## src/rtl/line_buffer_scheduler_if.sv

```systemverilog
// Pixel-stream, line-buffer write and window-handshake signals of the line buffer scheduler.
// The master side is the scheduler; the slave side is its environment (upstream, buffers, consumer).
interface line_buffer_scheduler_if #(
  parameter int DATA_WIDTH = 16,
  parameter int ADDR_WIDTH = 14
);
  logic                  s_valid;
  logic                  s_ready;
  logic [DATA_WIDTH-1:0] s_data;
  logic                  we;
  logic [ADDR_WIDTH-1:0] wr_addr;
  logic [DATA_WIDTH-1:0] wr_data;
  logic                  eol;
  logic                  wr_bank;
  logic                  rd_bank;
  logic [1:0]            bank_full;
  logic                  win_start;
  logic                  win_done;

  modport master (
    input  s_valid, s_data, win_done,
    output s_ready, we, wr_addr, wr_data, eol, wr_bank, rd_bank, bank_full, win_start
  );

  modport slave (
    output s_valid, s_data, win_done,
    input  s_ready, we, wr_addr, wr_data, eol, wr_bank, rd_bank, bank_full, win_start
  );
endinterface

```

## src/rtl/line_buffer_scheduler.sv

```systemverilog
// Ping-pong line-buffer sequencer: turns a raster pixel stream into buffer writes and hands
// each completed NUM_LINES group to the window engine through a start/done handshake.
module line_buffer_scheduler #(
  parameter int NUM_LINES  = 3,
  parameter int DATA_WIDTH = 16,
  parameter int LINE_WIDTH = 28,
  parameter int ADDR_WIDTH = 14
) (
  input  logic                    clk,
  input  logic                    reset,
  line_buffer_scheduler_if.master bus
);
  localparam int LINE_CNT_W = (NUM_LINES > 1) ? $clog2(NUM_LINES) : 1;
  localparam logic [ADDR_WIDTH-1:0] LAST_COL  = ADDR_WIDTH'(LINE_WIDTH - 1);
  localparam logic [LINE_CNT_W-1:0] LAST_LINE = LINE_CNT_W'(NUM_LINES - 1);

  typedef enum logic [1:0] {IDLE, START, BUSY} rd_state_t;

  logic [ADDR_WIDTH-1:0] col;
  logic [LINE_CNT_W-1:0] line;
  logic                  fill_bank;
  logic                  wr_bank_q;
  logic                  we_q;
  logic                  eol_q;
  logic [ADDR_WIDTH-1:0] wr_addr_q;
  logic [DATA_WIDTH-1:0] wr_data_q;
  logic [1:0]            bank_full_q;
  logic [1:0]            bank_set;
  logic [1:0]            bank_clr;
  logic                  rd_bank_q;
  rd_state_t             state;
  rd_state_t             state_next;
  logic                  release_bank;
  logic                  win_start_c;
  logic                  accept;
  logic                  last_col;
  logic                  group_done;

  assign bus.s_ready = ~bank_full_q[fill_bank] & ~reset;
  assign accept      = bus.s_valid & bus.s_ready;
  assign last_col    = (col == LAST_COL);
  assign group_done  = accept & last_col & (line == LAST_LINE);

  // NOTE: sequential state uses non-blocking assignments so every register samples pre-edge values.
  always_ff @(posedge clk) begin
    if (reset) begin
      col       <= '0;
      line      <= '0;
      fill_bank <= 1'b0;
      wr_bank_q <= 1'b0;
      we_q      <= 1'b0;
      eol_q     <= 1'b0;
      wr_addr_q <= '0;
      wr_data_q <= '0;
    end else begin
      we_q      <= accept;
      eol_q     <= accept & last_col;
      // The presented write is tagged with the bank it was accepted into, one edge behind fill_bank.
      wr_bank_q <= fill_bank;
      if (accept) begin
        wr_addr_q <= col;
        wr_data_q <= bus.s_data;
        if (last_col) begin
          col  <= '0;
          line <= (line == LAST_LINE) ? '0 : line + LINE_CNT_W'(1);
        end else begin
          col <= col + ADDR_WIDTH'(1);
        end
        if (group_done) fill_bank <= ~fill_bank;
      end
    end
  end

  // NOTE: every always_comb output gets a default first so no path can infer a latch.
  always_comb begin
    bank_set = 2'b00;
    bank_clr = 2'b00;
    if (group_done)   bank_set[fill_bank] = 1'b1;
    if (release_bank) bank_clr[rd_bank_q] = 1'b1;
  end

  always_comb begin
    state_next   = state;
    release_bank = 1'b0;
    win_start_c  = 1'b0;
    case (state)
      IDLE:  if (bank_full_q[rd_bank_q]) state_next = START;
      START: begin
        win_start_c = 1'b1;
        state_next  = BUSY;
      end
      BUSY:  if (bus.win_done) begin
        release_bank = 1'b1;
        state_next   = IDLE;
      end
      default: state_next = IDLE;
    endcase
  end

  always_ff @(posedge clk) begin
    if (reset) begin
      state       <= IDLE;
      rd_bank_q   <= 1'b0;
      bank_full_q <= 2'b00;
    end else begin
      state       <= state_next;
      bank_full_q <= (bank_full_q | bank_set) & ~bank_clr;
      if (release_bank) rd_bank_q <= ~rd_bank_q;
    end
  end

  // The writer only fills a non-full bank, so it can never set the bank the reader is releasing.
  assert property (@(posedge clk) disable iff (reset) (bank_set & bank_clr) == 2'b00)
    else $error("bank set and clear collided on the same bank");

  assign bus.we        = we_q;
  assign bus.eol       = eol_q;
  assign bus.wr_addr   = wr_addr_q;
  assign bus.wr_data   = wr_data_q;
  assign bus.wr_bank   = wr_bank_q;
  assign bus.rd_bank   = rd_bank_q;
  assign bus.bank_full = bank_full_q;
  assign bus.win_start = win_start_c;
endmodule

```

## src/flat_wrapper.sv

```systemverilog
// flat-port wrapper written by rule: the top's interface ports become plain ports
module line_buffer_scheduler_flat 
#(
  parameter int NUM_LINES  = 3,
  parameter int DATA_WIDTH = 16,
  parameter int LINE_WIDTH = 28,
  parameter int ADDR_WIDTH = 14
)
  (clk, reset, bus_s_valid, bus_s_data, bus_win_done, bus_s_ready, bus_we, bus_wr_addr, bus_wr_data, bus_eol, bus_wr_bank, bus_rd_bank, bus_bank_full, bus_win_start);
  line_buffer_scheduler_if #(.DATA_WIDTH(DATA_WIDTH), .ADDR_WIDTH(ADDR_WIDTH)) bus_i ();
  input  logic clk;
  input  logic reset;
  input wire logic [$bits(bus_i.s_valid)-1:0] bus_s_valid;
  input wire logic [$bits(bus_i.s_data)-1:0] bus_s_data;
  input wire logic [$bits(bus_i.win_done)-1:0] bus_win_done;
  output wire logic [$bits(bus_i.s_ready)-1:0] bus_s_ready;
  output wire logic [$bits(bus_i.we)-1:0] bus_we;
  output wire logic [$bits(bus_i.wr_addr)-1:0] bus_wr_addr;
  output wire logic [$bits(bus_i.wr_data)-1:0] bus_wr_data;
  output wire logic [$bits(bus_i.eol)-1:0] bus_eol;
  output wire logic [$bits(bus_i.wr_bank)-1:0] bus_wr_bank;
  output wire logic [$bits(bus_i.rd_bank)-1:0] bus_rd_bank;
  output wire logic [$bits(bus_i.bank_full)-1:0] bus_bank_full;
  output wire logic [$bits(bus_i.win_start)-1:0] bus_win_start;
  assign bus_i.s_valid = bus_s_valid;
  assign bus_i.s_data = bus_s_data;
  assign bus_i.win_done = bus_win_done;
  assign bus_s_ready = bus_i.s_ready;
  assign bus_we = bus_i.we;
  assign bus_wr_addr = bus_i.wr_addr;
  assign bus_wr_data = bus_i.wr_data;
  assign bus_eol = bus_i.eol;
  assign bus_wr_bank = bus_i.wr_bank;
  assign bus_rd_bank = bus_i.rd_bank;
  assign bus_bank_full = bus_i.bank_full;
  assign bus_win_start = bus_i.win_start;
  line_buffer_scheduler #(.NUM_LINES(NUM_LINES), .DATA_WIDTH(DATA_WIDTH), .LINE_WIDTH(LINE_WIDTH), .ADDR_WIDTH(ADDR_WIDTH)) u_core (.clk(clk), .reset(reset), .bus(bus_i));
endmodule
```

## config.mk

```make
export PLATFORM = ihp-sg13g2
export DESIGN_NAME = line_buffer_scheduler_flat
export DESIGN_NICKNAME = d
export VERILOG_FILES = /design/src/rtl/line_buffer_scheduler_if.sv /design/src/rtl/line_buffer_scheduler.sv /design/src/flat_wrapper.sv
export SDC_FILE = /design/constraint.sdc
export NUM_CORES = 1
export LEC_CHECK = 0
export ABC_AREA = 1
export BUFFER_PORTS_ARGS = -buffer_cell sg13g2_buf_4
export CAP_MARGIN = 0
export CORE_MARGIN = 22
export CORE_UTILIZATION = 25
export DETAILED_ROUTE_END_ITERATION = 10
export SLEW_MARGIN = 20
export SYNTH_ARGS = -nofsm -noshare
export SYNTH_HDL_FRONTEND = slang
export SYNTH_SLANG_ARGS = --single-unit
```

## constraint.sdc

```tcl
create_clock -name clk -period 1.5 [get_ports clk]
set_input_delay 0.15 -clock clk [delete_from_list [all_inputs] [get_ports clk]]
set_output_delay 0.15 -clock clk [all_outputs]
set_load 0.02 [all_outputs]
```

==> metrics.txt, run 1 <==
Crit Path Class flip-flop to flip-flop; Hold WS 0.0683 ns; status finished, final reports clean; # rows 35; # Taps 0; synth warn 1; Main synth FF type dfrbpq_1; P_leak 759 nW; post-DP HPWL 7220 um; I/O pin count 58; DRT iter0 DRCs 52; diodes inserted 0; Worst setup SP type flip-flop; Rel. slew slack 91.8%; Die H 178 um; root buffer cell buf_4; post-route minimum period 1.25 ns; CTS tree built; most common cell after layout, fill and taps aside buf_4; post-cts resize count 0; total CTS buffers 9; multi-input logic area 0.00142 sq mm; period utilization 83.3%; Worst VDD drop 5.75 mV; Clock Tree Buf Depth 2; P&R area growth vs syn 31.4%; drt total wl 8730 um; Starting Density 25.4%; Unique masters post-synth 19; port bufs 57; most frequent cells in the layout buf_4 (67), dfrbpq_1 (55), tiehi (55); Fmax 801 MHz; Max-Cap Viols 0; Core Region 0.0177 sq mm; wire length on Metal3 3920 um; CP delay by family, top simple AND/OR/NAND/NOR gates; number of H-tree levels 3; Placed Cells 400; crit path DAT 1.37 ns; Die W 178 um; FILL cells 1190; HP Class input pin to flip-flop; fin cells 413; first-pass GRT wire length 13700 um; WP buf/inv 0; routed vias/inst 5.01; Cell Chain, Critical Path nand2_1 > nor2_1 > nand3_1 > nor2_2 > nand2_1 > nor2_1 > nand3_1 > nor2b_1; Syn Area/Cell 15.8 sq um; Reg area 0.00269 sq mm; Syn Std Cell Area 0.00450 sq mm; drt pass-1 iters 4; largest net degree at the start of global routing 9; vias in the first global route 2179; max-fanout violation count 0; Reg clk slew, reported paths 0.05 ns; die area 0.0317 sq mm; DP Area 0.00574 sq mm; Total Power 2.79 mW; actual slew at the worst max-slew pin 0.205 ns; fin nets 434; Pins Over Slew Limit 0; Skew-Pair Late Insertion Delay 0.23 ns; synthesized instance count 284; CP Max Fanout 5; gr usage total 3.87%; worst endpoint required time 1.62 ns; share of cells above drive strength 1 17.4%; final core utilization 33.4%; clock sink count 55; Metal2 WL 4760 um; final instance area 0.00591 sq mm; initial antenna violation count 0; Metal4 wire length 46 um; GRT overflow 0; # DRC 0; cts hold-fix bufs 0; final worst slack 0.251 ns; synthesized flop and latch total 55; CP Capture Type flip-flop; Slowest-stage cell, CP dfrbpq_1; post-route ant nets 0; Final setup viols 0; RSZ-0062 raised after global routing no; Place WS 0.119 ns; DR vias 2069; sequential share of the synthesized area 59.9%; Final Hold Vio Count 0; Post-CTS Setup Bufs 0; worst clock skew 0.00380 ns; post-DR wirelength/cell 21.1 um; setup TNS 0 ns; PwrDens 472 mW/mm^2; gpl congestion 0.520; max incr delay on CP 0.23 ns
-- area by class of cell --
class / count / share of cell area, %
sequential: 55 / 45.6
multi-input combinational: 166 / 24.1
timing repair buffer: 77 / 16.6
tie: 55 / 6.75
inverter: 50 / 4.67
clock buffer: 9 / 2.21
clock inverter: 1 / 0.0921
-- power breakdown --
group	total, mW	internal (mW)	switching (mW)
sequential	2.05	2.03	0.0169
combinational	0.207	0.0925	0.114
clock	0.533	0.224	0.309
-- kinds of logic (layout without fill, tap and decap cells) --
kind of cell           after synthesis  count (layout)  share of synthesized area [%]
AOI/OAI and AO/OA                   70              70                           14.2
buffers and inverters               62             137                           8.27
DFF                                 55              55                           59.9
other                                1              55                          0.161
and+or+nand+nor                     96              96                           17.4
-- per-layer routing --
metal   track usage [%]  share of wire, %  vias up
Metal5                0                 0        -
Metal1                -                 -     1164
Metal2             9.42                55      891
Metal3             6.42                45       14
Metal4                0              0.53        0
-- state kept, by name, summed over array words and instances (netlist names) --
name                  flops
u_core.bus.eol            1
u_core.state              2
u_core.bus.wr_addr       14
u_core.bus.rd_bank        1
u_core.col               14
u_core.bus.bank_full      2
u_core.line               2
u_core.bus.we             1
u_core.fill_bank          1
u_core.bus.wr_data       16
u_core.bus.wr_bank        1
-- synth_stat cells, types with 2 or more instances --
cell type | count | area share, %
nand2_1 | 27 | 4.4
a21oi_1 | 39 | 7.9
nor2_1 | 32 | 5.2
inv_2 | 2 | 0.32
nand3b_1 | 2 | 0.56
nand4_1 | 2 | 0.48
nand3_1 | 13 | 2.6
dfrbpq_1 | 55 | 60
buf_1 | 10 | 1.6
o21ai_1 | 30 | 6.1
nor2b_1 | 2 | 0.40
nor3_1 | 14 | 2.8
nor4_1 | 3 | 0.73
inv_1 | 48 | 5.8
-- worst paths after layout --
| check | start | endpoint | slack [ns] | cells past startpoint |
|---|---|---|---|---|
| worst max-delay path | u_core.col[0]$_SDFFE_PP0P_ | u_core.col[12]$_SDFFE_PP0P_ | 0.25 | 8 |
| worst max register to register | u_core.col[0]$_SDFFE_PP0P_ | u_core.col[12]$_SDFFE_PP0P_ | 0.25 | 8 |
| worst min register to register | u_core.state[1]$_SDFFE_PP0P_ | u_core.state[0]$_SDFFE_PP0P_ | 0.28 | 1 |
| worst min-delay path | reset | u_core.fill_bank$_SDFFE_PP0P_ | 0.07 | 2 |
Note: power is estimated with default switching activity, not from simulation.
==> run 2, diff against run 1 <==
Clock period 1.5 ns to 1 ns, I/O delays scaled along.
==> run 2 against run 1 <==
Net effect:
- the flow now finishes with violations (negative setup slack)
- clock power grew 63%
- global-route usage grew 0.16 points
- fmax rose by 20%
- sequential power rose by 50%
- utilization increased by 4.1 points
- setup slack got worse by 0.29 ns
- worst hold slack worse by 0.0081 ns
- critical path depth stayed put
- power increased by 54%
- critical endpoint is now u_core.bus.bank_full[0]$_SDFF_PP0_
==> metrics.txt, run 2 (synthesis gave the netlist of run 1 again) <==
Largest register FFs 16 (unchanged); drt pass-1 iters 4 (unchanged); PwrDens 650 mW/mm^2 (was 472 mW/mm^2); post-DP HPWL 7530 um (was 7220 um); Place WS -0.171 ns (was 0.119 ns); I/O pin count 58 (unchanged); HP Class input pin to flip-flop (unchanged); cts hold-fix bufs 0 (unchanged); Clock Tree Buf Depth 2 (unchanged); Worst setup SP type flip-flop (unchanged); post-DR wirelength/cell 19.8 um (was 21.1 um); Fmax 960 MHz (was 801 MHz); end of the worst hold path u_core.bus.wr_data[10]$_SDFFE_PP0P_ (was u_core.fill_bank$_SDFFE_PP0P_); Final setup viols 21 (was 0); Total Power 4.31 mW (was 2.79 mW); CP Capture Type flip-flop (unchanged); CP Max Fanout 6 (was 5); drt total wl 9250 um (was 8730 um); root buffer cell buf_4 (unchanged); reg-to-reg startpoint u_core.fill_bank$_SDFFE_PP0P_ (was u_core.col[0]$_SDFFE_PP0P_); Worst VDD drop 8.78 mV (was 5.75 mV); crit path DAT 1.16 ns (was 1.37 ns); WHS Path Cells 3 (was 2); status complete, but fails checks (was finished, final reports clean); GRT overflow 0 (unchanged); # Taps 0 (unchanged); diodes inserted 0 (unchanged); Core Region 0.0177 sq mm (unchanged); RSZ-0062 raised after global routing yes (was no); Pins Over Slew Limit 0 (unchanged); worst endpoint required time 1.12 ns (was 1.62 ns); gr usage total 4.03% (was 3.87%); Starting Density 25.4% (unchanged); die area 0.0317 sq mm (unchanged); P_leak 723 nW (was 759 nW); most common cell after layout, fill and taps aside buf_4 (unchanged); Die H 178 um (unchanged); number of H-tree levels 3 (unchanged); worst hold path startpoint bus_s_data[10] (was reset); r2r setup slk -0.04 ns (was 0.25 ns); final worst slack -0.0412 ns (was 0.251 ns); Rel. slew slack 93.8% (was 91.8%); actual slew at the worst max-slew pin 0.156 ns (was 0.205 ns); Final Hold Vio Count 0 (unchanged); Placed Cells 445 (was 400); vias in the first global route 2302 (was 2179); Reg clk slew, reported paths 0.05 ns (about the same); Hold WS 0.0601 ns (was 0.0683 ns); fin nets 482 (was 434); max-fanout violation count 0 (unchanged); CP startpoint u_core.fill_bank$_SDFFE_PP0P_ (was u_core.col[0]$_SDFFE_PP0P_); Max-Cap Viols 0 (unchanged); # rows 35 (unchanged); DR vias 2225 (was 2069); Crit Reg-Reg Endpoint u_core.bus.bank_full[0]$_SDFF_PP0_ (was u_core.col[12]$_SDFFE_PP0P_); # DRC 0 (unchanged); Die W 178 um (unchanged); total CTS buffers 9 (unchanged); fin cells 467 (was 413); routed vias/inst 4.76 (was 5.01); Skew-Pair Late Insertion Delay 0.24 ns (was 0.23 ns); first-pass GRT wire length 14400 um (was 13700 um); DRT iter0 DRCs 81 (was 52); most frequent cells in the layout buf_4 (70), buf_1 (55), tiehi (55) (was buf_4 (67), dfrbpq_1 (55), tiehi (55)); failing checks negative setup slack; setup TNS -0.454 ns (was 0 ns); clock sink count 55 (unchanged); post-route ant nets 0 (unchanged); port bufs 57 (unchanged); worst clock skew 0.00712 ns (was 0.00380 ns); Crit Path Class flip-flop to flip-flop (unchanged); P&R area growth vs syn 47.5% (was 31.4%); initial antenna violation count 0 (unchanged); gpl congestion 0.503 (was 0.520); largest net degree at the start of global routing 9 (unchanged); r2r worst-path depth 8 (unchanged); share of cells above drive strength 1 27.0% (was 17.4%); CTS tree built (unchanged); post-route minimum period 1.04 ns (was 1.25 ns); period utilization 104% (was 83.3%)
==> run 2: cell count changes in the layout (fill, tap and decap cells not counted), moves of 5 or more <==
| cell | change |
|---|---|
| nor2_2 | +9 |
| nor3_2 | +5 |
| nand2_2 | +9 |
| buf_1 | +37 |
| inv_1 | -8 |
| buf_2 | +8 |
| nor2_1 | -9 |
| nor3_1 | -5 |
| nand2_1 | -9 |
| inv_2 | +7 |
==> run 2: timing repair <==
action | CTS | global route
resized for setup | 24 | 33
pin swaps | 8 | 10
endpoints found under the setup margin | 50 | 48
setup buffers | 2 | 6
==> run 2: power breakdown <==
group / switching [mW] / total, mW / internal [mW]
Clock: 0.468 / 0.870 / 0.402
Combinational: 0.185 / 0.361 / 0.176
Sequential: 0.0248 / 3.08 / 3.05
==> run 2: final cells by class <==
cell class / count / area [sq um]
clock buffers: 15 / 174
repair buffers: 125 / 1510
fillers: 1169 / 11100
tie cells: 55 / 399
inverters: 50 / 301
clock inverters: 1 / 5.44
multi-input cells: 166 / 1540
flip-flops and latches: 55 / 2700
==> run 2: how the worst max path moves through the flow <==
stage | end | slack [ns]
2_1_floorplan | u_core.fill_bank$_SDFFE_PP0P_ | 0.005
3_3_place_gp | u_core.bus.wr_data[3]$_SDFFE_PP0P_ | -0.13
3_5_place_dp | u_core.bus.wr_data[2]$_SDFFE_PP0P_ | -0.17
4_1_cts | u_core.fill_bank$_SDFFE_PP0P_ | -0.03
5_1_grt | u_core.bus.bank_full[0]$_SDFF_PP0_ | -0.15
6_report | u_core.bus.bank_full[0]$_SDFF_PP0_ | -0.04
==> run 2: worst max-delay path, cell delays in order, from the launching register on <==
cell and delay [ns]:
dfrbpq_2 0.20, a21oi_2 0.07, nand3_1 0.11, buf_4 0.12, inv_8 0.03, nand3_1 0.12, inv_2 0.08, nand3_1 0.10
a21oi_1 0.09
==> run 2: routing by layer <==
metal	routed length (um)	GRT usage (%)
Metal4	102	0
Metal3	3990	6.43
Metal5	0	0
Metal2	5160	10.1
==> run 2: stage by stage <==
step,utilization (%),cell area [sq um]
6_report,37.4,6630
5_1_grt,37.4,6630
4_1_cts,36.3,6430
3_5_place_dp,34.6,6120
3_3_place_gp,34.6,6120
2_1_floorplan,-,4900
==> run 3, diff against run 2 <==
Settings changed: ABC_AREA 1 to not set.
==> run 3 against run 2 <==
Net effect:
- the flow still finishes with violations (negative setup slack)
- cell count fell by 0.43%
- die area rose by 4.1%
- fmax is 5.6% lower
- synthesized cell count down 3.9%
- cell area up 13%
- combinational power grew 2%
==> metrics.txt, run 3 <==
status complete, but fails checks (unchanged); failing checks negative setup slack (unchanged); Crit Path Class flip-flop to flip-flop (unchanged); most frequent cells in the layout buf_4 (66), tiehi (55), nand2_2 (53) (was buf_4 (70), buf_1 (55), tiehi (55)); HP Class input pin to flip-flop (unchanged); synth warn 1 (unchanged); post-DR wirelength/cell 22.5 um (was 19.8 um); total CTS buffers 9 (unchanged); r2r worst-path depth 5 (was 8); worst hold path startpoint bus_s_data[14] (was bus_s_data[10]); Rel. slew slack 89.6% (was 93.8%); port bufs 57 (unchanged); drt total wl 10500 um (was 9250 um); fin cells 465 (was 467); PwrDens 573 mW/mm^2 (was 650 mW/mm^2); # DRC 0 (unchanged); RSZ-0062 raised after global routing yes (unchanged); Placed Cells 430 (was 445); top cells by area, synth dfrbpq_1 (57%), nand2_1 (9.9%), a21oi_1 (6.7%) (was dfrbpq_1 (60%), a21oi_1 (7.9%), o21ai_1 (6.1%)); end of the worst hold path u_core.bus.wr_data[14]$_SDFFE_PP0P_ (was u_core.bus.wr_data[10]$_SDFFE_PP0P_); crit path DAT 1.23 ns (was 1.16 ns); largest net degree at the start of global routing 9 (unchanged); worst clock skew 0.00791 ns (was 0.00712 ns); Syn Std Cell Area 0.00474 sq mm (was 0.00450 sq mm); worst endpoint required time 1.13 ns (was 1.12 ns); clock sink count 55 (unchanged); Synth top area share 56.8% (was 59.9%); Metal4 wire length 115 um (was 102 um); cell with the most instances after synthesis nand2_1 (was dfrbpq_1); Final setup viols 46 (was 21); GRT overflow 0 (unchanged); DRT iter0 DRCs 62 (was 81); vias in the first global route 2493 (was 2302); WHS Path Cells 3 (unchanged); gpl congestion 0.495 (was 0.503); gr usage total 4.28% (was 4.03%); Main synth FF type dfrbpq_1 (unchanged); DR vias 2298 (was 2225); initial antenna violation count 0 (unchanged); Top Layer Used Metal4 (unchanged); Starting Density 25.4% (about the same); P&R area growth vs syn 57.7% (was 47.5%); post-DP HPWL 7900 um (was 7530 um); actual slew at the worst max-slew pin 0.260 ns (was 0.156 ns); routed vias/inst 4.94 (was 4.76); Die H 182 um (was 178 um); Fmax 906 MHz (was 960 MHz); I/O pin count 58 (unchanged); Die W 182 um (was 178 um); Worst VDD drop 8.32 mV (was 8.78 mV); CP Capture Type flip-flop (unchanged); Core Region 0.0187 sq mm (was 0.0177 sq mm); Largest register FFs 16 (unchanged); CTS tree built (unchanged); max-fanout violation count 0 (unchanged); wire length on Metal3 4010 um (was 3990 um); Total Power 4.28 mW (was 4.31 mW); Unique masters post-synth 31 (was 19); drt pass-1 iters 4 (unchanged); sequential share of the synthesized area 56.8% (was 59.9%); # Taps 0 (unchanged); P_leak 742 nW (was 723 nW); Final Hold Vio Count 0 (unchanged); share of cells above drive strength 1 44.5% (was 27.0%); root buffer cell buf_4 (unchanged); post-route minimum period 1.10 ns (was 1.04 ns); fin nets 480 (was 482); first-pass GRT wire length 16300 um (was 14400 um); Max-Cap Viols 0 (unchanged); post-route ant nets 0 (unchanged); final core utilization 40.0% (was 37.4%); reg-to-reg startpoint u_core.fill_bank$_SDFFE_PP0P_ (unchanged); Synth area leader dfrbpq_1 (unchanged); Reg clk slew, reported paths 0.06 ns (was 0.05 ns); Worst setup SP type flip-flop (unchanged); CP startpoint u_core.fill_bank$_SDFFE_PP0P_ (unchanged); r2r setup slk -0.10 ns (was -0.04 ns); # rows 36 (was 35); Skew-Pair Late Insertion Delay 0.24 ns (about the same); diodes inserted 0 (unchanged); Syn Area/Cell 17.4 sq um (was 15.8 sq um); FILL cells 1200 (was 1169); die area 0.0330 sq mm (was 0.0317 sq mm); final worst slack -0.103 ns (was -0.0412 ns); synthesized flop and latch total 55 (unchanged); Pins Over Slew Limit 0 (unchanged); Clock Tree Buf Depth 2 (unchanged); Metal2 WL 6340 um (was 5160 um); synthesized instance count 273 (was 284); CP Max Fanout 6 (unchanged); top post-synthesis cells by count nand2_1 (65), dfrbpq_1 (55), a21oi_1 (35), nor2_1 (18), inv_1 (13) (was dfrbpq_1 (55), inv_1 (48), a21oi_1 (39), nor2_1 (32), o21ai_1 (30)); number of H-tree levels 3 (unchanged); Crit Reg-Reg Endpoint u_core.col[13]$_SDFFE_PP0P_ (was u_core.bus.bank_full[0]$_SDFF_PP0_); most common cell after layout, fill and taps aside buf_4 (unchanged); period utilization 110% (was 104%)
[run 3: changes by cell type after synthesis, moves of 7 or more]
| cell | change |
|---|---|
| nand2_1 | +38 |
| inv_1 | -35 |
| o21ai_1 | -22 |
| nor2_1 | -14 |
| nand3_1 | -11 |
| mux2_1 | +7 |
| nor3_1 | -7 |
[run 3: worst max-delay path by stage]
stage,cells after the start,slack (ns),end
2_1_floorplan,5,-0.06,u_core.col[8]$_SDFFE_PP0P_
5_1_grt,6,-0.20,u_core.line[1]$_SDFFE_PP0P_
6_report,5,-0.10,u_core.col[13]$_SDFFE_PP0P_
4_1_cts,5,-0.11,u_core.col[13]$_SDFFE_PP0P_
3_5_place_dp,6,-0.11,u_core.line[1]$_SDFFE_PP0P_
3_3_place_gp,4,-0.09,u_core.fill_bank$_SDFFE_PP0P_
[run 3: repair_timing]
item	CTS	global route
hold endpoints to repair	0	5
pin swaps	28	54
endpoints found under the setup margin	48	51
resized for setup	70	68
hold buffers	0	5
setup buffers	9	7
[run 3: worst max-delay path: stages, from the launching register on]
cell and delay (ns):
dfrbpq_2 0.20, mux2_2 0.20, or3_2 0.23, buf_1 0.09, nor4_2 0.10, mux2_1 0.19
[run 3: power breakdown]
part           total (mW)  internal (mW)  switching (mW)
clock               0.891          0.403           0.488
sequential           3.02           3.01          0.0154
combinational       0.369          0.191           0.178
[run 3: kinds of logic after synthesis]
| family | count (synthesis) | share of synthesized area, % |
|---|---|---|
| AO/OA/AOI/OAI | 46 | 9.07 |
| XOR/XNOR | 5 | 1.53 |
| buffers and inverters | 31 | 5.47 |
| flip-flops | 55 | 56.8 |
| multiplexers | 8 | 3.10 |
| other | 1 | 0.153 |
| AND/OR/NAND/NOR | 127 | 23.9 |
[run 3: layer usage]
layer | track usage [%] | up-vias
Metal2 | 11.8 | 983
Metal5 | 0 | -
Metal3 | 6.02 | 27
Metal4 | 0 | 0
Metal1 | - | 1288
[run 3: area by class of cell]
class / count / area (sq um) / share of cell area [%]
Clock buffer: 15 / 174 / 2.33
Clock inverter: 1 / 5.44 / 0.0728
Inverter: 14 / 88.9 / 1.19
Multi-Input combinational cell: 186 / 2200 / 29.4
Sequential cell: 55 / 2710 / 36.3
Tie cell: 55 / 399 / 5.34
Timing Repair Buffer: 139 / 1900 / 25.4
[run 3: through the flow]
stage                     instance area, sq um  TNS (ns)  hold slack [ns]  setup WS (ns)
after floorplan                           5170    -0.161            0.206        -0.0590
after global placement                    6310     -1.68            0.273        -0.0854
after detailed placement                  6310     -2.95            0.275         -0.115
after CTS                                 7000     -1.05           0.0102         -0.107
after global routing                      7480     -4.27          0.00143         -0.199
final                                     7480     -1.31           0.0272         -0.103
